**src/rtl/minim_pkg.sv**
```systemverilog
// Shared field codes, FSM state type and base-3 helper for the prime-implicant streamer.
package minim_pkg;

  localparam logic [1:0] LIT_NEG = 2'b00;
  localparam logic [1:0] LIT_POS = 2'b01;
  localparam logic [1:0] LIT_DC  = 2'b10;

  typedef enum logic [1:0] {
    ST_IDLE,
    ST_SCAN,
    ST_DRAIN,
    ST_END
  } state_e;

  function automatic int unsigned pow3(input int unsigned n);
    int unsigned r;
    r = 1;
    for (int unsigned i = 0; i < n; i++) begin
      r = r * 3;
    end
    return r;
  endfunction

endpackage

```
**src/rtl/cube_cover_check.sv**
```systemverilog
// Combinational cube test: does the cube lie inside on|dc, and does it touch a pure on-minterm.
module cube_cover_check
  import minim_pkg::*;
#(
  parameter int unsigned N_VARS = 5,
  parameter int unsigned CAP_W  = $clog2(N_VARS + 1)
) (
  input  logic [2*N_VARS-1:0]    cube,
  input  logic [0:2**N_VARS-1]   on_set,
  input  logic [0:2**N_VARS-1]   dc_set,
  input  logic [CAP_W-1:0]       k,
  output logic                   implicant,
  output logic                   covers_on
);

  logic [N_VARS-1:0] act;
  logic [N_VARS-1:0] fixed;
  logic [N_VARS-1:0] want;
  logic [N_VARS-1:0] mv;
  logic              hit;

  for (genvar i = 0; i < N_VARS; i++) begin : g_field
    assign act[i]   = (CAP_W'(i) < k);
    assign fixed[i] = act[i] && (cube[2*i +: 2] != LIT_DC);
    assign want[i]  = cube[2*i];
  end

  // Minterms with a set bit above k lie outside the active table and are never covered.
  always_comb begin
    implicant = 1'b1;
    covers_on = 1'b0;
    mv        = '0;
    hit       = 1'b0;
    for (int unsigned m = 0; m < 2**N_VARS; m++) begin
      mv  = N_VARS'(m);
      hit = (((mv ^ want) & fixed) == '0) && ((mv & ~act) == '0);
      if (hit) begin
        if (!on_set[mv] && !dc_set[mv]) implicant = 1'b0;
        if (on_set[mv] && !dc_set[mv])  covers_on = 1'b1;
      end
    end
  end

endmodule

```
**src/rtl/minim_prime_stream.sv**
```systemverilog
// Streams every prime implicant of a captured truth table, one cube evaluated per clock.
// Optional feature macro: MINIM_DC_EN adds the dc_mask don't-care input.
module minim_prime_stream
  import minim_pkg::*;
#(
  parameter int unsigned N_VARS = 5,
  parameter int unsigned CAP_W  = $clog2(N_VARS + 1),
  parameter int unsigned RES_W  = 8
) (
  input  logic                   clk,
  input  logic                   rst,
  input  logic                   data_ready,
  input  logic [0:2**N_VARS-1]   data,
  input  logic [CAP_W-1:0]       capacity,
`ifdef MINIM_DC_EN
  input  logic [0:2**N_VARS-1]   dc_mask,
`endif
  input  logic                   res_ready,
  output logic                   ready_result,
  output logic [2*N_VARS-1:0]    result,
  output logic                   result_end,
  output logic [RES_W-1:0]       res_count,
  output logic                   busy
);

  state_e                 state_q, state_d;
  logic [0:2**N_VARS-1]   data_q, data_d;
  logic [0:2**N_VARS-1]   dc_set;
  logic [CAP_W-1:0]       cap_q, cap_d;
  logic [2*N_VARS-1:0]    cube_q, cube_d;
  logic [2*N_VARS-1:0]    result_q, result_d;
  logic                   rr_q, rr_d;
  logic [RES_W-1:0]       count_q, count_d;

`ifdef MINIM_DC_EN
  logic [0:2**N_VARS-1]   dc_q, dc_d;
  assign dc_set = dc_q;
`else
  assign dc_set = '0;
`endif

  logic [N_VARS-1:0]      act;
  logic [N_VARS:0]        impl_v, cov_v, carry;
  logic [N_VARS-1:0]      block;
  logic [2*N_VARS-1:0]    cube_inc;
  logic                   prime, last_cube, slot_free, cap_ok;

  // Instance e < N_VARS checks the cube with field e widened to don't-care; instance N_VARS checks the cube itself.
  for (genvar e = 0; e <= N_VARS; e++) begin : g_chk
    logic [2*N_VARS-1:0] c;
    if (e < N_VARS) begin : g_exp
      always_comb begin
        c            = cube_q;
        c[2*e +: 2]  = LIT_DC;
      end
    end else begin : g_self
      assign c = cube_q;
    end
    cube_cover_check #(.N_VARS(N_VARS), .CAP_W(CAP_W)) u_chk (
      .cube      (c),
      .on_set    (data_q),
      .dc_set    (dc_set),
      .k         (cap_q),
      .implicant (impl_v[e]),
      .covers_on (cov_v[e])
    );
  end

  // Base-3 ripple increment; inactive fields stay 00 and just pass the carry.
  assign carry[0] = 1'b1;
  for (genvar i = 0; i < N_VARS; i++) begin : g_inc
    logic [1:0] f;
    assign f      = cube_q[2*i +: 2];
    assign act[i] = (CAP_W'(i) < cap_q);
    assign cube_inc[2*i +: 2] = (act[i] && carry[i]) ? ((f == LIT_DC) ? LIT_NEG : f + 2'b01) : f;
    assign carry[i+1] = carry[i] && (!act[i] || (f == LIT_DC));
    assign block[i]   = act[i] && (f != LIT_DC) && impl_v[i];
  end

  // Every expansion is a superset of the cube, so the AND equals the cube's own covers_on.
  assign prime     = impl_v[N_VARS] && (&cov_v) && (block == '0);
  assign last_cube = carry[N_VARS];
  assign slot_free = !rr_q || res_ready;
  assign cap_ok    = (capacity != '0) && (capacity <= CAP_W'(N_VARS));

  always_ff @(posedge clk) begin
    if (rst) begin
      state_q  <= ST_IDLE;
      data_q   <= '0;
      cap_q    <= '0;
      cube_q   <= '0;
      result_q <= '0;
      rr_q     <= 1'b0;
      count_q  <= '0;
`ifdef MINIM_DC_EN
      dc_q     <= '0;
`endif
    end else begin
      state_q  <= state_d;
      data_q   <= data_d;
      cap_q    <= cap_d;
      cube_q   <= cube_d;
      result_q <= result_d;
      rr_q     <= rr_d;
      count_q  <= count_d;
`ifdef MINIM_DC_EN
      dc_q     <= dc_d;
`endif
    end
  end

  always_comb begin
    state_d = state_q;
    unique case (state_q)
      ST_IDLE:  if (data_ready) state_d = cap_ok ? ST_SCAN : ST_END;
      ST_SCAN:  if (slot_free && last_cube) state_d = ST_DRAIN;
      ST_DRAIN: if (slot_free) state_d = ST_END;
      ST_END:   state_d = ST_IDLE;
      default:  state_d = ST_IDLE;
    endcase
  end

  always_comb begin
    data_d   = data_q;
    cap_d    = cap_q;
    cube_d   = cube_q;
    result_d = result_q;
    rr_d     = rr_q;
    count_d  = count_q;
`ifdef MINIM_DC_EN
    dc_d     = dc_q;
`endif
    unique case (state_q)
      ST_IDLE: begin
        if (data_ready) begin
          data_d  = data;
          cap_d   = capacity;
          cube_d  = '0;
          count_d = '0;
`ifdef MINIM_DC_EN
          dc_d    = dc_mask;
`endif
        end
      end
      ST_SCAN: begin
        if (slot_free) begin
          cube_d = cube_inc;
          if (prime) begin
            result_d = cube_q;
            rr_d     = 1'b1;
            count_d  = count_q + RES_W'(1);
          end else begin
            rr_d = 1'b0;
          end
        end
      end
      ST_DRAIN: if (slot_free) rr_d = 1'b0;
      ST_END:   rr_d = 1'b0;
      default:  rr_d = 1'b0;
    endcase
    busy       = (state_q != ST_IDLE);
    result_end = (state_q == ST_END);
  end

  assign ready_result = rr_q;
  assign result       = result_q;
  assign res_count    = count_q;

endmodule

```
**config.mk**
```make
export PLATFORM = ihp-sg13g2
export DESIGN_NAME = minim_prime_stream
export DESIGN_NICKNAME = d
export VERILOG_FILES = /design/src/rtl/minim_pkg.sv /design/src/rtl/cube_cover_check.sv /design/src/rtl/minim_prime_stream.sv
export SDC_FILE = /design/constraint.sdc
export NUM_CORES = 1
export LEC_CHECK = 0
export ABC_AREA = 0
export BUFFER_PORTS_ARGS = -buffer_cell sg13g2_buf_2
export CORE_MARGIN = 20
export CORE_UTILIZATION = 55
export CTS_CLUSTER_SIZE = 4
export DETAILED_ROUTE_END_ITERATION = 6
export HOLD_SLACK_MARGIN = 0.08
export PLACE_DENSITY = 0.84
export SLEW_MARGIN = 10
export SYNTH_ARGS = -nofsm -noshare
export SYNTH_HDL_FRONTEND = slang
export SYNTH_SLANG_ARGS = --single-unit
export TNS_END_PERCENT = 100
```
**constraint.sdc**
```tcl
create_clock -name clk -period 3.55 [get_ports clk]
set_input_delay 0.355 -clock clk [delete_from_list [all_inputs] [get_ports clk]]
set_output_delay 0.355 -clock clk [all_outputs]
set_load 0.01 [all_outputs]
```
==> summary.md, run 1 <==
| Metric | Value |
|---|---|
| Area Overhead vs Synth | `14.4%` |
| Netlist Area Pre-Place | `0.00871 mm2` |
| Clock sinks | `66` |
| Clock Skew | `4.38 ps` |
| Status | `complete, but fails checks` |
| CTS tree | `built` |
| Row cnt | `32` |
| Max Root-Sink Buffers | `2` |
| Worst-case vdd ir drop | `5890 uV` |
| Count leader, synth | `nand2_1` |
| CTS buffer count | `17` |
| Starting Density | `57.4%` |
| GPL Wtd Cong | `0.576` |
| RR Startpoint | `cap_q[2]$_SDFFE_PP0P_` |
| Worst path required time | `3760 ps` |
| CP peak stage delay | `290 ps` |
| CP Class | `flop to flop` |
| Synth Instances | `641` |
| CP max stage cell | `a221oi_1` |
| Pre-CTS setup slack | `1020 ps` |
| Clock transition at path regs | `30 ps` |
| Pleak | `368 nW` |
| Commonest cells post-synth | `nand2_1, a21oi_1, dfrbpq_1` |
| Setup bufs post-CTS | `0` |
| Dpl cell area | `0.00949 mm2` |
| Worst Hold End | `data_q[10]$_SDFFE_PP0P_` |
| Antenna Violating Nets Remaining | `0` |
| Fin crit period | `2630 ps` |
| Number of remaining DRC errors | `0` |
| RSZ-0062 raised after global routing | `false` |
| Dpl cells | `763` |
| Post-layout power | `2.42 mW` |
| IO buf count | `59` |
| R2R Setup Slk | `920 ps` |
| PostCTS Resize Cnt | `0` |
| Via density | `6.58` |
| Final hold viol count | `0` |
| Critical path fanouts, max | `8` |
| Worst hold-check path type | `input port to flop` |
| DR pass1 iterations | `5` |
| Area of the multi-input gates | `0.00477 mm2` |
| Filler instances | `799` |
| Nets | `821` |
| Setup tns final | `0 ps` |
| Setup violators final | `0` |
| Synth warn | `1` |
| Max-cap viol count | `0` |
| Post-route design area | `0.00996 mm2` |
| FF/Latch Area | `0.00323 mm2` |
| Clock Latency Late Sink | `330 ps` |
| DIE AREA | `0.0275 mm2` |
| Hold Path Depth | `3` |
| Fin Hold WS | `191 ps` |
| Largest area contributor in the netlist | `dfrbpq_1` |
| Fin. max-slew vios | `0` |
| DR iter-0 viols | `452` |
| Total global routing track utilization | `9.73%` |
| Final core occ | `65.7%` |
| Rel. slew slack | `86.0%` |
| Share of cells above drive strength 1 | `11.1%` |
| Die Wd | `166 um` |
| CTS Root Buffer Type | `buf_4` |
| Syn Area/Cell | `13.6 um2` |
| Final period utilization | `74.0%` |
| Hold Buf Count CTS | `0` |
| Fmax | `381 MHz` |
| Worst R2R End | `result[5]$_SDFFE_PP0P_` |
| Failing checks | `fanout limit` |
| H-tree levels | `4` |
| CP most frequent cell | `buf_1` |
| Ports | `60` |
| Vias in the first global route | `4,964` |
| Seq cells post-synth | `66` |
| Max-fanout violation count | `1` |
| Tap Count | `0` |
| Routed WL | `20,000 um` |
| Sequential area share after synthesis | `37.1%` |
| Pin count of the biggest net entering global routing | `17` |
| Drt wl/cell | `25.2 um` |
| Arr. time, crit path | `2840 ps` |
| First-pass GRT wire length | `31,600 um` |
| CP cell instances | `or2_1, buf_1, buf_1, a22oi_1, a221oi_1, o21ai_1, nor4_2, a21o_2, nand4_1, nor3_2, buf_1, mux2_1` |
| Vert. Die Dim | `166 um` |
| HP Start | `data[10]` |
| Main area contributors after synthesis | `dfrbpq_1, nand2_1, a21oi_1` |
| CP Capture Type | `flop` |
| Non-filler instance count after layout | `794` |
| HPWL Detailed | `16,100 um` |
| PwrDens | `243 mW/mm2` |
| Crit path buf inv count | `3` |
| Via count | `5,227` |
| R2R cell count | `12` |
| Setup ws final | `925 ps` |
| Core area | `0.0152 mm2` |
| Total gr overflow | `0` |
| Crit path max-delay family | `simple AND/OR/NAND/NOR gates` |
| Ant diodes | `0` |
| Yosys top cell area share | `37.1%` |
| Library cells used by synthesis | `35` |
| Initial antenna violation count | `0` |
| Slew @ Worst Pin | `350 ps` |
| Synth Flop Type | `dfrbpq_1` |
| Worst Setup Start Kind | `flop` |
## tightest hold or removal path, stage by stage
cell	delay [ps]
buf_2	60
nand2_1	30
a21oi_1	50
## logic make-up (layout without fill, tap and decap cells)
logic type | count (synthesis) | count (layout) | share of synthesized area (%)
AOI/OAI and AO/OA | 188 | 188 | 22.0
xor gates and xnor gates | 1 | 1 | 0.167
buffers and inverters | 73 | 161 | 8.00
DFF | 66 | 66 | 37.1
muxes | 12 | 12 | 2.50
other | 1 | 66 | 0.0834
and+or+nand+nor | 300 | 300 | 30.1
## state kept, by name, indices dropped and copies added (netlist names)
signal and count:
cap_q 3, cube_q 10, data_q 32, ready_result 1, res_count 8, result 10
state_q 2
## metal layers
layer / vias to the layer above / part of all wire (%) / routed length, um / track usage (%)
Metal1: 2538 / - / - / -
Metal2: 2335 / 48 / 9570 / 24.5
Metal3: 326 / 42 / 8490 / 15.1
Metal4: 28 / 8.8 / 1760 / 0.422
Metal5: - / 1.1 / 224 / 0
## worst max path at each step
stage | end | cells past startpoint | startpoint | slack (ps)
finish | result[5]$_SDFFE_PP0P_ | 12 | cap_q[2]$_SDFFE_PP0P_ | 920
global route | result[5]$_SDFFE_PP0P_ | 12 | cap_q[2]$_SDFFE_PP0P_ | 770
CTS | result[5]$_SDFFE_PP0P_ | 12 | cap_q[2]$_SDFFE_PP0P_ | 970
detailed placement | result[5]$_SDFFE_PP0P_ | 12 | cap_q[2]$_SDFFE_PP0P_ | 1020
global placement | result[2]$_SDFFE_PP0P_ | 12 | cap_q[2]$_SDFFE_PP0P_ | 1190
floorplan | result[2]$_SDFFE_PP0P_ | 12 | cap_q[1]$_SDFFE_PP0P_ | 1740
## final cells by class
class / instances / share of cell area, %
clock buffer: 17 / 3.94
clock inverter: 14 / 0.765
inverter: 23 / 1.26
multi-input combinational: 501 / 47.9
sequential: 66 / 32.5
tie: 66 / 4.81
timing repair buffer: 107 / 8.87
## power by group
group | internal, mW | switching [mW]
clock network | 0.351 | 0.225
registers | 1.12 | 0.0709
logic | 0.216 | 0.435
## placed cells by master (no fill, tap or decap), types with 17 or more instances in the layout
cell type and instances:
nand2_1 117, buf_1 48, a22oi_1 36, o21ai_1 50
a21oi_1 70, nor2b_1 18, nor2_1 38, a221oi_1 17
buf_2 59, inv_1 37, tiehi 66, dfrbpq_1 66
and2_1 21
(Power assumes the default switching activity.)
==> run 2, diff against run 1 <==
ABC_AREA = 1   (was 0)
CORE_UTILIZATION = 54   (was 55)
PLACE_DENSITY = 0.85   (was 0.84)
clock period = 2.4 ns   (was 3.55 ns; I/O delays follow)
==> run 2 against run 1 <==
Global-route usage fell by 0.26 points. Largest cell class unchanged. The flow still finishes with violations (fanout limit). Clock skew rose by 6.5 ps. Maximum frequency rose by 18%. Hold slack got worse by 79 ps. Clock power rose by 47%. Highest routed layer unchanged. Setup slack got worse by 750 ps. Critical endpoint is now result[1]$_SDFFE_PP0P_. Synthesized cell count rose by 13%.
==> summary.md, run 2 <==
| Metric | Value |
|---|---|
| Pleak | `373 nW (+1.4%)` |
| Synth Flop Type | `dfrbpq_1` |
| Worst-case vdd ir drop | `10,100 uV (+72%)` |
| CP Class | `flop to flop` |
| Synth Instances | `726 (+13%)` |
| Internal power | `3.16 mW (+87%)` |
| Setup violators final | `0 (unchanged)` |
| CTS tree | `built` |
| Max Root-Sink Buffers | `2 (unchanged)` |
| Comb pwr share | `40.9% (+14 points)` |
| Number of remaining DRC errors | `0 (unchanged)` |
| RSZ-0062 raised after global routing | `false` |
| H-tree levels | `4 (unchanged)` |
| CP peak stage delay | `310 ps (+20 ps)` |
| Sequential area share after synthesis | `37.5% (+0.32 points)` |
| Yosys top cell area share | `37.5% (+0.32 points)` |
| First-pass GRT wire length | `31,000 um (-2.0%)` |
| Worst Setup Start Kind | `flop` |
| Power share of the clock group | `17.0% (-6.9 points)` |
| PwrDens | `491 mW/mm2 (+100%)` |
| Slew @ Worst Pin | `281 ps (-68.8 ps)` |
| Fin crit period | `2220 ps (-402 ps)` |
| Clock Latency Late Sink | `340 ps (about the same)` |
| Share of cells above drive strength 1 | `13.3% (+2.3 points)` |
| Tap Count | `0 (unchanged)` |
| Final period utilization | `92.7% (+19 points)` |
| Via count | `5,161 (-1.3%)` |
| HPWL Detailed | `15,400 um (-4.3%)` |
| GPL Wtd Cong | `0.515 (-11%)` |
| Critical path fanouts, max | `8 (unchanged)` |
| Count leader, synth | `nand2_1` |
| Nets | `926 (+13%)` |
| P_sw | `1.82 mW (+150%)` |
| Library cells used by synthesis | `25 (-29%)` |
| Commonest non-fill, non-tap cell in the layout | `nand2_1` |
| Ant diodes | `0 (unchanged)` |
| Initial antenna violation count | `0 (unchanged)` |
| Fmax | `450 MHz (+18%)` |
| Antenna Violating Nets Remaining | `0 (unchanged)` |
| Total global routing track utilization | `9.47% (-0.26 points)` |
| DIE AREA | `0.0277 mm2 (+0.72%)` |
| Ports | `60 (unchanged)` |
| Drt wl/cell | `21.2 um (-16%)` |
| Metal2 Wirelength | `9500 um (-0.67%)` |
| Max-fanout violation count | `1 (unchanged)` |
| Largest area contributor in the netlist | `dfrbpq_1` |
| Syn Area/Cell | `11.9 um2 (-12%)` |
| Row cnt | `32 (unchanged)` |
| Largest register FFs | `32 (unchanged)` |
| Synth warn | `1 (unchanged)` |
| Vias in the first global route | `5,047 (+1.7%)` |
| Reg power frac | `42.1% (-7.1 points)` |
| DR iter-0 viols | `387 (-14%)` |
| Fin. max-slew vios | `0 (unchanged)` |
| Die Wd | `166 um (+0.36%)` |
| Failing checks | `fanout limit` |
| Switching power share of the total | `36.6% (+6.3 points)` |
| IO buf count | `59 (unchanged)` |
| Routed wl Metal4 | `1180 um (-33%)` |
| Dpl cells | `866 (+13%)` |
| Main area contributors after synthesis | `dfrbpq_1, nand2_1, a21oi_1` |
| DR pass1 iterations | `4 (-1)` |
| Final hold viol count | `0 (unchanged)` |
| Commonest non-fill, non-tap cells in the layout | `nand2_1, inv_1, nor2_1` |
| Via density | `5.74 (-13%)` |
| Area Overhead vs Synth | `17.5%` |
| Status | `complete, but fails checks` |
| Max-cap viol count | `0 (unchanged)` |
| Routed WL | `19,000 um (-5.1%)` |
| Pin count of the biggest net entering global routing | `17 (unchanged)` |
| CP most frequent cell | `nor2_1` |
| Commonest cells post-synth | `nand2_1, inv_1, nor2_1` |
| Final core occ | `66.4% (+0.69 points)` |
| Rel. slew slack | `88.8% (+2.7 points)` |
| Total gr overflow | `0 (unchanged)` |
| Routed Metal3 length | `8240 um (-3.0%)` |
| Clock sinks | `66 (unchanged)` |
| CP cell instances | `nor2_1, nor2b_1, nor2_1, inv_1, nor2_1, a21oi_1, nand2_1, nor2_1, nand3_1, nand2b_1, nand2_1, nor2_2, nand2_2, nand2_2, nand2_2, buf_1, nand2b_1, nor2b_1` |
| CP max stage cell | `nor2b_1` |
| CTS buffer count | `17 (unchanged)` |
| Seq cells post-synth | `66 (unchanged)` |
| Starting Density | `56.5% (-0.94 points)` |
| Clock Skew | `10.9 ps (+6.55 ps)` |
| Non-filler instance count after layout | `899 (+13%)` |
| Worst path required time | `2620 ps (-1140 ps)` |
| Core area | `0.0153 mm2 (+0.77%)` |
| CP Capture Type | `flop` |
| Worst hold-check path type | `input port to flop` |
| Clock transition at path regs | `30 ps (about the same)` |
| Reg with most FFs | `data_q` |
| Setup tns final | `0 ps (unchanged)` |
| Netlist Area Pre-Place | `0.00863 mm2 (-0.88%)` |
| CTS Root Buffer Type | `buf_4` |
| Vert. Die Dim | `166 um (+0.36%)` |
| Arr. time, crit path | `2440 ps (-400 ps)` |
run 2: layer usage:
layer	up-vias	track usage, %	part of all wire (%)
Metal2	2290	23.7	50
Metal3	230	15.0	43
Metal4	10	0.178	6.2
Metal1	2631	-	-
Metal5	-	0	0.47
run 2: power by group through the flow:
stage | sequential, mW | clock [mW] | combinational, mW
final | 2.10 | 0.847 | 2.04
after global routing | 2.12 | 0.912 | 2.25
after global placement | 2.10 | 0 | 1.91
after detailed placement | 2.11 | 0 | 1.97
after CTS | 2.09 | 0.868 | 1.98
after floorplan | 2.06 | 0 | 1.49
run 2: cell families (layout without fill, tap and decap cells):
group,count (synthesis),in the layout,synth area share [%]
simple gates,398,398,37.7
compound gates,145,145,15.3
buf+inv,116,224,9.40
flops,66,66,37.5
other cells,1,66,0.0841
run 2: final timing paths:
check / startpoint / to / slack, ps / cells past startpoint
max: cube_q[4]$_SDFFE_PP0P_ / result[1]$_SDFFE_PP0P_ / 180 / 18
min: data[19] / data_q[19]$_SDFFE_PP0P_ / 110 / 3
max reg2reg: cube_q[4]$_SDFFE_PP0P_ / result[1]$_SDFFE_PP0P_ / 180 / 18
min reg2reg: data_q[2]$_SDFFE_PP0P_ / data_q[2]$_SDFFE_PP0P_ / 300 / 2
run 2: area by class of cell:
| class | instances | area, um2 |
|---|---|---|
| sequential | 66 | 3230 |
| fill | 816 | 5130 |
| tie | 66 | 479 |
| timing repair buffer | 105 | 894 |
| inverter | 88 | 483 |
| multi-input combinational | 543 | 4580 |
| clock inverter | 14 | 76.2 |
| clock buffer | 17 | 392 |
run 2: worst max-delay path: cells and delay by family, from the launching register on:
family,cells,cell delay (ps)
AO/OA/AOI/OAI,1,60
AND/OR/NAND/NOR,15,1620
buffers and inverters,2,210
flip-flops,1,220
run 2: per-stage QoR:
| step | setup slack (ps) | power [mW] | cell area [um2] | hold WS, ps |
|---|---|---|---|---|
| 4_1_cts | 145 | 4.94 | 10100 | 94.2 |
| 2_1_floorplan | 673 | 3.55 | 9100 | 267 |
| 5_1_grt | 24.7 | 5.29 | 10100 | 86.5 |
| 3_5_place_dp | 152 | 4.07 | 9630 | 295 |
| 3_3_place_gp | 255 | 4.00 | 9630 | 283 |
| 6_report | 176 | 4.98 | 10100 | 112 |
run 2: repair_timing:
item,CTS,global route
setup endpoints to repair,0,12
setup buffers,0,1
hold buffers,1,0
hold endpoints to repair,2,0
resized for setup,0,5
==> run 3, diff against run 2 <==
PLACE_DENSITY = 0.88   (was 0.85)
==> run 3 against run 2 <==
The run still ends with fanout limit unresolved. Die area is the same. Power shrank 0.60%. Register-to-register slack lost 20 ps. Critical endpoint is now result[9]$_SDFFE_PP0P_. Largest cell class unchanged.
==> summary.md, run 3 (same netlist as run 2, synthesis figures left out) <==
| Metric | Value |
|---|---|
| Status | `complete, but fails checks` |
| Failing checks | `fanout limit` |
| Worst hold-check path type | `input port to flop` |
| Critical path fanouts, max | `8 (unchanged)` |
| Dpl cell area | `0.00966 mm2 (+0.32%)` |
| Total gr overflow | `0 (unchanged)` |
| Nets | `930 (+0.43%)` |
| Fmax | `446 MHz (-0.73%)` |
| Comb pwr share | `40.7% (-0.2 points)` |
| CTS tree | `built` |
| FF/Latch Area | `0.00323 mm2 (unchanged)` |
| Setup tns final | `0 ps (unchanged)` |
| Total global routing track utilization | `8.93% (-0.54 points)` |
| Setup ws final | `160 ps (-16.3 ps)` |
| Number of remaining DRC errors | `0 (unchanged)` |
| Setup violators final | `0 (unchanged)` |
| Clock Skew | `5.99 ps (-4.94 ps)` |
| Post-route design area | `0.0102 mm2 (+0.70%)` |
| First-pass GRT wire length | `29,000 um (-6.6%)` |
| Pre-CTS setup slack | `182 ps (+30.1 ps)` |
| Slew @ Worst Pin | `263 ps (-18.2 ps)` |
| Hold Path Depth | `3 (unchanged)` |
| HPWL Detailed | `14,500 um (-6.1%)` |
| Largest register FFs | `32 (unchanged)` |
| DIE AREA | `0.0277 mm2 (unchanged)` |
| Commonest non-fill, non-tap cell in the layout | `nand2_1` |
| Internal power | `3.17 mW (+0.51%)` |
| Worst path required time | `2610 ps (about the same)` |
| Fin crit period | `2240 ps (+16.3 ps)` |
| Final hold viol count | `0 (unchanged)` |
| Ports | `60 (unchanged)` |
| RR Startpoint | `cap_q[2]$_SDFFE_PP0P_` |
| Area Overhead vs Synth | `18.3%` |
| Reg power frac | `42.2% (about the same)` |
| Worst R2R End | `result[9]$_SDFFE_PP0P_` |
| R2R cell count | `20 (+2)` |
| CP Capture Type | `flop` |
| HP Start | `data[8]` |
| Max-fanout violation count | `1 (unchanged)` |
| Via count | `4,967 (-3.8%)` |
| IO buf count | `59 (unchanged)` |
| DR iter-0 viols | `275 (-29%)` |
| Arr. time, crit path | `2450 ps (about the same)` |
| Reg with most FFs | `data_q` |
| Vert. Die Dim | `166 um (unchanged)` |
| Ant diodes | `0 (unchanged)` |
| R2R Setup Slk | `160 ps (-20 ps)` |
| Critical Path Start | `cap_q[2]$_SDFFE_PP0P_` |
| Worst Hold End | `data_q[8]$_SDFFE_PP0P_` |
| Switching power share of the total | `35.9% (-0.71 points)` |
| Routed Metal3 length | `7760 um (-5.8%)` |
| CTS buffer count | `17 (unchanged)` |
| Max-cap viol count | `0 (unchanged)` |
| Core area | `0.0153 mm2 (unchanged)` |
| Pin count of the biggest net entering global routing | `17 (unchanged)` |
| Routed wl Metal4 | `914 um (-23%)` |
| Routed WL | `18,100 um (-5.0%)` |
| Vias in the first global route | `4,810 (-4.7%)` |
| PwrDens | `485 mW/mm2 (-1.3%)` |
| Commonest non-fill, non-tap cells in the layout | `nand2_1, inv_1, nor2_1` |
| Filler instances | `820 (+0.49%)` |
| Initial antenna violation count | `0 (unchanged)` |
| DR pass1 iterations | `4 (unchanged)` |
| H-tree levels | `4 (unchanged)` |
| Dpl cells | `867 (+0.12%)` |
| Worst Setup Start Kind | `flop` |
| Max Root-Sink Buffers | `2 (unchanged)` |
| Final period utilization | `93.3% (+0.68 points)` |
| Worst-case vdd ir drop | `8340 uV (-18%)` |
| Non-filler instance count after layout | `903 (+0.44%)` |
| Clock Latency Late Sink | `340 ps (about the same)` |
| Rel. slew slack | `89.5% (+0.73 points)` |
| GPL Wtd Cong | `0.534 (+3.6%)` |
| Fin. max-slew vios | `0 (unchanged)` |
| Tap Count | `0 (unchanged)` |
| Share of cells above drive strength 1 | `13.2% (-0.17 points)` |
| Clock transition at path regs | `30 ps (about the same)` |
| P_sw | `1.78 mW (-2.5%)` |
| RSZ-0062 raised after global routing | `false` |
| Die Wd | `166 um (unchanged)` |
| Via density | `5.50 (-4.2%)` |
| Antenna Violating Nets Remaining | `0 (unchanged)` |
| Area of the multi-input gates | `0.00458 mm2 (unchanged)` |
| Row cnt | `32 (unchanged)` |
| Starting Density | `56.5% (unchanged)` |
| Clock sinks | `66 (unchanged)` |
| Metal2 Wirelength | `9240 um (-2.7%)` |
| CTS Root Buffer Type | `buf_4` |
| Power share of the clock group | `17.1% (about the same)` |
| Pleak | `362 nW (-2.7%)` |
| Drt wl/cell | `20.0 um (-5.4%)` |
| CP Class | `flop to flop` |
-- run 3: cell types whose count changed in the layout (fill, tap and decap cells not counted), sizes merged --
cell | before | now
buf | 121 | 123
dlygate4sd3 | 1 | 3
-- run 3: repair_timing --
action                     4_1_cts  5_1_grt
resized for setup                0        1
hold endpoints to repair         4        2
hold buffers                     1        2
setup buffers                    0        2
setup endpoints to repair        0       16
-- run 3: per-stage QoR --
step	hold slack [ps]	util [%]	total power, mW
final	105	66.9	4.95
after global routing	80.0	66.9	5.26
after CTS	81.7	66.4	4.92
after detailed placement	310	63.3	4.05
after global placement	298	63.3	4.02
after floorplan	267	-	3.55
-- run 3: worst max-delay path, stage by stage, from the launching register on --
cell	delay, ps
dfrbpq_1	220
nor2_2	130
nand2_2	130
nand2_2	70
buf_1	190
nand2_2	160
a21oi_1	110
nor2_1	50
nand2_1	40
nand2_1	60
nand2_1	80
nand2_1	60
nand2_1	40
nand2_1	50
nor3_1	120
nand2_2	80
nand2_2	80
nand2_1	180
buf_8	130
nand2b_1	40
nor2b_1	100
-- run 3: worst max-delay path by stage --
| stage | to | slack (ps) | cells after the start |
|---|---|---|---|
| floorplan | res_count[0]$_SDFFE_PP0P_ | 670 | 20 |
| global placement | result[7]$_SDFFE_PP0P_ | 280 | 20 |
| detailed placement | result[9]$_SDFFE_PP0P_ | 180 | 20 |
| CTS | result[9]$_SDFFE_PP0P_ | 150 | 20 |
| global route | result[9]$_SDFFE_PP0P_ | 10 | 20 |
| finish | result[9]$_SDFFE_PP0P_ | 160 | 20 |
-- run 3: power by group through the flow --
stage | clock [mW] | sequential, mW | combinational, mW
finish | 0.848 | 2.09 | 2.01
global route | 0.912 | 2.11 | 2.24
CTS | 0.865 | 2.09 | 1.97
detailed placement | 0 | 2.10 | 1.95
global placement | 0 | 2.10 | 1.92
floorplan | 0 | 2.06 | 1.49
-- run 3: metal layers --
| metal | up-vias | track usage [%] | part of all wire, % |
|---|---|---|---|
| Metal1 | 2644 | - | - |
| Metal2 | 2140 | 22.2 | 51 |
| Metal3 | 172 | 14.0 | 43 |
| Metal4 | 11 | 0.291 | 5.1 |
| Metal5 | - | 0.177 | 0.77 |
-- run 3: layout make-up --
class	count	area share, %
multi-input cells	543	44.9
tie cells	66	4.69
clock buffers	17	3.84
flip-flops and latches	66	31.7
inverters	88	4.73
repair buffers	109	9.45
clock inverters	14	0.746
